[src/rtl/eaglesong_bit_matrix_engine.sv]
// Eaglesong GF(2) bit-matrix multiply engine.
// out[r] = XOR of in[c] over every c with coefficient 1, where the coefficient is
// M[r][c], or M[c][r] when transpose is selected. LANES output words are produced per cycle.
module eaglesong_bit_matrix_engine #(
   parameter int unsigned N_WORDS = 16,
   parameter int unsigned WORD_W  = 32,
   parameter int unsigned LANES   = 1,
   parameter logic [N_WORDS*N_WORDS-1:0] MATRIX =
      256'hCA21_6513_DA9E_6D4F_FCB0_7E58_3F2C_1F96_0FCB_C022_E011_755F_FD78_BEBC_9F5E_8FAF
) (
   input  logic                        i_clk,
   input  logic                        i_reset,
   input  logic                        i_start,
   input  logic                        i_transpose,
   input  logic [N_WORDS*WORD_W-1:0]   i_state_in,
   output logic                        o_ready,
   output logic                        o_busy,
   output logic                        o_done,
   output logic                        o_valid,
   output logic [N_WORDS*WORD_W-1:0]   o_state_out
);

   localparam int unsigned LANES_C  = (LANES == 0) ? 1 : LANES;
   localparam int unsigned GROUPS   = N_WORDS / LANES_C;
   localparam int unsigned CNT_W    = (GROUPS > 1) ? $clog2(GROUPS) : 1;
   localparam int unsigned ROW_W    = (N_WORDS > 1) ? $clog2(N_WORDS) : 1;
   localparam int unsigned IDX_W    = (N_WORDS > 1) ? $clog2(N_WORDS * N_WORDS) : 1;
   localparam logic [CNT_W-1:0] CNT_LAST = CNT_W'(GROUPS - 1);

   // Reject lane counts that do not evenly tile the state.
   generate
      if (LANES < 1 || (N_WORDS % LANES_C) != 0) begin : g_bad_cfg
         $error("eaglesong_bit_matrix_engine: LANES must be >= 1 and divide N_WORDS");
      end
   endgenerate

   typedef enum logic [1:0] {
      S_IDLE = 2'd0,
      S_RUN  = 2'd1,
      S_DONE = 2'd2
   } state_t;

   state_t                      r_state, w_state_nxt;
   logic [CNT_W-1:0]            r_cnt, w_cnt_nxt;
   logic                        r_ready, w_ready_nxt;
   logic                        r_busy, w_busy_nxt;
   logic                        r_done, w_done_nxt;
   logic                        r_valid, w_valid_nxt;
   logic [N_WORDS*WORD_W-1:0]   r_in;
   logic                        r_transpose;
   logic [N_WORDS*WORD_W-1:0]   r_state_out;
   logic                        w_capture;
   logic                        w_wr_en;
   logic [WORD_W-1:0]           w_lane [LANES_C];

   // State, counter and registered status flags.
   always_ff @(posedge i_clk or posedge i_reset) begin
      if (i_reset) begin
         r_state <= S_IDLE;
         r_cnt   <= '0;
         r_ready <= 1'b1;
         r_busy  <= 1'b0;
         r_done  <= 1'b0;
         r_valid <= 1'b0;
      end else begin
         r_state <= w_state_nxt;
         r_cnt   <= w_cnt_nxt;
         r_ready <= w_ready_nxt;
         r_busy  <= w_busy_nxt;
         r_done  <= w_done_nxt;
         r_valid <= w_valid_nxt;
      end
   end

   // Next-state logic; status flags are derived from the state being entered.
   always_comb begin
      w_state_nxt = r_state;
      w_cnt_nxt   = r_cnt;
      w_capture   = 1'b0;
      w_wr_en     = 1'b0;
      case (r_state)
         S_IDLE, S_DONE: begin
            if (i_start) begin
               w_capture   = 1'b1;
               w_cnt_nxt   = '0;
               w_state_nxt = S_RUN;
            end
         end
         S_RUN: begin
            w_wr_en = 1'b1;
            if (r_cnt == CNT_LAST) begin
               w_state_nxt = S_DONE;
            end else begin
               w_cnt_nxt = r_cnt + CNT_W'(1);
            end
         end
         default: w_state_nxt = S_IDLE;
      endcase
      w_ready_nxt = (w_state_nxt != S_RUN);
      w_busy_nxt  = (w_state_nxt == S_RUN);
      w_valid_nxt = (w_state_nxt == S_DONE);
      w_done_nxt  = (w_state_nxt == S_DONE) && (r_state == S_RUN);
   end

   // Operand and mode capture on an accepted start.
   always_ff @(posedge i_clk or posedge i_reset) begin
      if (i_reset) begin
         r_in        <= '0;
         r_transpose <= 1'b0;
      end else if (w_capture) begin
         r_in        <= i_state_in;
         r_transpose <= i_transpose;
      end
   end

   // Row-group XOR network: one output word per lane for the current group.
   always_comb begin
      logic [ROW_W-1:0] v_row;
      logic [IDX_W-1:0] v_idx;
      v_row = '0;
      v_idx = '0;
      for (int l = 0; l < LANES_C; l++) begin
         w_lane[l] = '0;
         v_row     = ROW_W'(r_cnt) * ROW_W'(LANES_C) + ROW_W'(l);
         for (int c = 0; c < N_WORDS; c++) begin
            if (r_transpose) begin
               v_idx = IDX_W'(c) * IDX_W'(N_WORDS) + IDX_W'(v_row);
            end else begin
               v_idx = IDX_W'(v_row) * IDX_W'(N_WORDS) + IDX_W'(c);
            end
            if (MATRIX[v_idx]) begin
               w_lane[l] = w_lane[l] ^ r_in[c*WORD_W +: WORD_W];
            end
         end
      end
   end

   // Result write-back; words outside the current group keep their old value.
   always_ff @(posedge i_clk or posedge i_reset) begin
      if (i_reset) begin
         r_state_out <= '0;
      end else if (w_wr_en) begin
         for (int k = 0; k < N_WORDS; k++) begin
            if (r_cnt == CNT_W'(k / LANES_C)) begin
               r_state_out[k*WORD_W +: WORD_W] <= w_lane[k % LANES_C];
            end
         end
      end
   end

   assign o_ready     = r_ready;
   assign o_busy      = r_busy;
   assign o_done      = r_done;
   assign o_valid     = r_valid;
   assign o_state_out = r_state_out;

endmodule

[config.mk]
export PLATFORM = ihp-sg13g2
export DESIGN_NAME = eaglesong_bit_matrix_engine
export DESIGN_NICKNAME = d
export VERILOG_FILES = /design/src/rtl/eaglesong_bit_matrix_engine.sv
export SDC_FILE = /design/constraint.sdc
export NUM_CORES = 2
export LEC_CHECK = 0
export BUFFER_PORTS_ARGS = -buffer_cell sg13g2_buf_1
export CAP_MARGIN = 20
export CORE_MARGIN = 20
export CORE_UTILIZATION = 56
export CTS_BUF_LIST = sg13g2_buf_16
export DETAILED_ROUTE_END_ITERATION = 7
export PLACE_DENSITY_LB_ADDON = 0.3
export SETUP_SLACK_MARGIN = 0.15
export SYNTH_ARGS = -nofsm -noshare
export SYNTH_HDL_FRONTEND = slang
export SYNTH_SLANG_ARGS = --single-unit
[constraint.sdc]
create_clock -name i_clk -period 23 [get_ports i_clk]
set_clock_uncertainty 0.1 [all_clocks]
set_input_delay 1.15 -clock i_clk [delete_from_list [all_inputs] [get_ports i_clk]]
set_output_delay 1.15 -clock i_clk [all_outputs]
set_load 0.02 [all_outputs]
==> flow_summary.yaml <==
critical_path:
  crit_path_max_incr_delay_ns: 0.81
  r2r-end: "o_state_out[41]"
  cp_common_cell: "buf_1"
  cp_data_required_time_ns: 23.17
  crit_family: "buffers and inverters"
  worstPathArrival_ns: 4.45
  path_cells: "buf_1 -> buf_1 -> nor2_2 -> a221oi_1 -> buf_1 -> buf_1 -> nand2_1 -> xnor2_1 -> xnor2_1 -> xnor2_1 -> xnor2_1 -> buf_1 -> buf_1 -> o21ai_1"
  reg2reg_depth: 14
  critPathKind: "reg2reg"
  slowest_stage: "a221oi_1"
  cp.buffers_inverters: 6
  r2r_start: "r_cnt[1]"
  critPathLaunchType: "flip-flop"
  endpoint_kind: "flip-flop"
  ff2ff_setup_slack_ns: 18.72
  crit_path_max_fanout: 8
route:
  via_per_inst: 6.41
  firstDrtPassIters: 5
  first_iter_violations: 2299
  wl_mm: 232
  ant_nets: 0
  drc: 0
  wire_per_inst_um: 42.2
  vias: 35300
synthesis:
  ys_top_cells_by_count: "dfrbpq_1, nand2_1, mux2_1"
  ys_top_cells_by_area: "dfrbpq_1, mux2_1, xnor2_1"
  yosysMostFrequentCell: "dfrbpq_1"
  synth_top_area_share_pct: 57.3
  ys_ff_latch: 1033
  synth_cell_type_count: 38
  ys_warn_count: 1
  synth_top_cell_by_area: "dfrbpq_1"
  syn-cell-area_mm2: 0.0883
  synthCells: 4063
  synth_flop_cell: "dfrbpq_1"
  synth-seq-area-share_pct: 57.3
  synth_nets: 4579
  syn_area_per_cell_um2: 21.7
cells_and_area:
  fin_nets: 6019
  area_growth_pct: 15.8
  drive_gt1_share_pct: 10.5
  antenna_cells: 0
  layout.cells.non_filler: 5505
  fillCellCount: 7040
  final_util_pct: 65.6
place:
  port_buffers: 1031
  dp.cells: 5322
  dpl.hpwl_mm: 192
  gp_routability_congestion: 0.626
min_path:
  hp-class: "reg2reg"
  holdPathStages: 2
  min_from: "o_state_out[52]"
  hold-path-endpoint: "o_state_out[52]"
sta:
  worst-slew-pin-transition_ns: 0.990
  finalCritPeriodShare_pct: 18.6
  period_needed_ns: 4.28
  finalMaxSlewViolations: 0
  fin_setup_tns_ns: 0
  setup_viol_count_final: 0
  slew_headroom_pct: 60.5
  max_freq_mhz: 234
  hold_violations: 0
  rsz0062_at_grt: "no"
  drv_fanout: 1
global_routing:
  antenna_found_initial: 0
  grt-ovfl-total: 0
  first_global_vias: 36400
  grt_pass1_wl_mm: 321
  grt_usage_pct: 15.2
  grt_max_degree: 17
clock_network:
  cts-htree-levels: 5
  cts.clk_slew.worst_paths_ns: 0.03
  post_cts.repair.setup_buffers: 0
  holdBufCountCts: 0
  clock_latency_ns: 0.40
  post_cts_resized: 0
  root_buffer: "buf_16"
  cts_buffers: 179
  cts_sinks: 1033
  cts_tree: "built"
  cts_buffer_depth: 4
outcome:
  violations: "max-fanout violations"
  status: "finished with violations"
die:
  tap_cells: 0
  dieWidth_um: 437
  die_area_mm2: 0.191
  core_area_mm2: 0.156
  die_y_um: 437
  start_util_pct: 56.6
  io_pins: 1032
  row_count: 104
job:
  drv_cap: 0
-- per-stage QoR --
step           hold WS (ns)  cell area, um2  worst slack (ns)
3_5_place_dp          0.174           94100             18.71
3_3_place_gp          0.171           94100             18.89
2_1_floorplan         0.199           88300              4.25
6_report              0.179          102000             18.72
4_1_cts               0.180          102000             18.66
5_1_grt               0.189          102000             18.39
-- cell usage in the layout (no fill, tap or decap), drive strengths merged, types with 4 or more instances in the layout --
master,Yosys,final
buf,324,1770
dfrbpq,1033,1033
nand2,724,724
mux2,513,513
xnor2,402,402
nor2,344,344
a21oi,336,336
o21ai,215,215
xor2,80,80
nor2b,15,15
nand2b,13,13
inv,10,11
and2,10,10
a22oi,9,9
nor3,9,9
a221oi,6,6
nand3,4,4
-- routing by layer --
metal	track usage, %	vias up	wire (um)
Metal3	25.6	1023	110000
Metal4	0.658	28	9410
Metal1	-	17100	-
Metal5	0.0569	-	365
Metal2	35.3	17200	113000
-- state kept, by name, indices dropped and copies added (netlist names) --
signal	cells
o_ready	1
r_state	2
o_done	1
r_transpose	1
r_cnt	4
r_in	512
o_state_out	512
-- cell families after synthesis --
kind of cell,Yosys count,share of synthesized area (%)
flip-flops,1033,57.3
AO/OA/AOI/OAI,568,7.88
AND/OR/NAND/NOR,1128,9.74
XOR/XNOR,482,7.92
multiplexers,513,10.5
buffers and inverters,339,6.63
-- final cells by class --
| type | count | area [um2] | share of cell area, % |
|---|---|---|---|
| Timing Repair Buffer | 1588 | 11500 | 11.3 |
| Sequential cell | 1033 | 50600 | 49.5 |
| Inverter | 10 | 61.7 | 0.0603 |
| Clock buffer | 182 | 8260 | 8.07 |
| Multi-Input combinational cell | 2691 | 31900 | 31.1 |
| Clock inverter | 1 | 5.44 | 0.00532 |
-- worst max-delay path by stage --
stage	slack [ns]	cells after the start	endpoint	startpoint
finish	18.72	14	o_state_out[41]	r_cnt[1]
global route	18.39	14	o_state_out[169]	r_cnt[1]
CTS	18.66	14	o_state_out[41]	r_cnt[1]
detailed placement	18.71	14	o_state_out[41]	r_cnt[1]
global placement	18.89	14	o_state_out[329]	r_cnt[1]
floorplan	4.25	1	o_done	i_reset
-- worst reg2reg max path: cells and delay by family, from the launching register on --
| kind | cells | stage delay (ns) |
|---|---|---|
| AOI/OAI and AO/OA | 2 | 0.92 |
| xor gates and xnor gates | 4 | 1.10 |
| buffers and inverters | 6 | 1.56 |
| DFF | 1 | 0.27 |
| and+or+nand+nor | 2 | 0.21 |
Power is left out: the tool's default activity adds up to more than one toggle a clock period on the data nets, which glitch-free logic cannot reach.
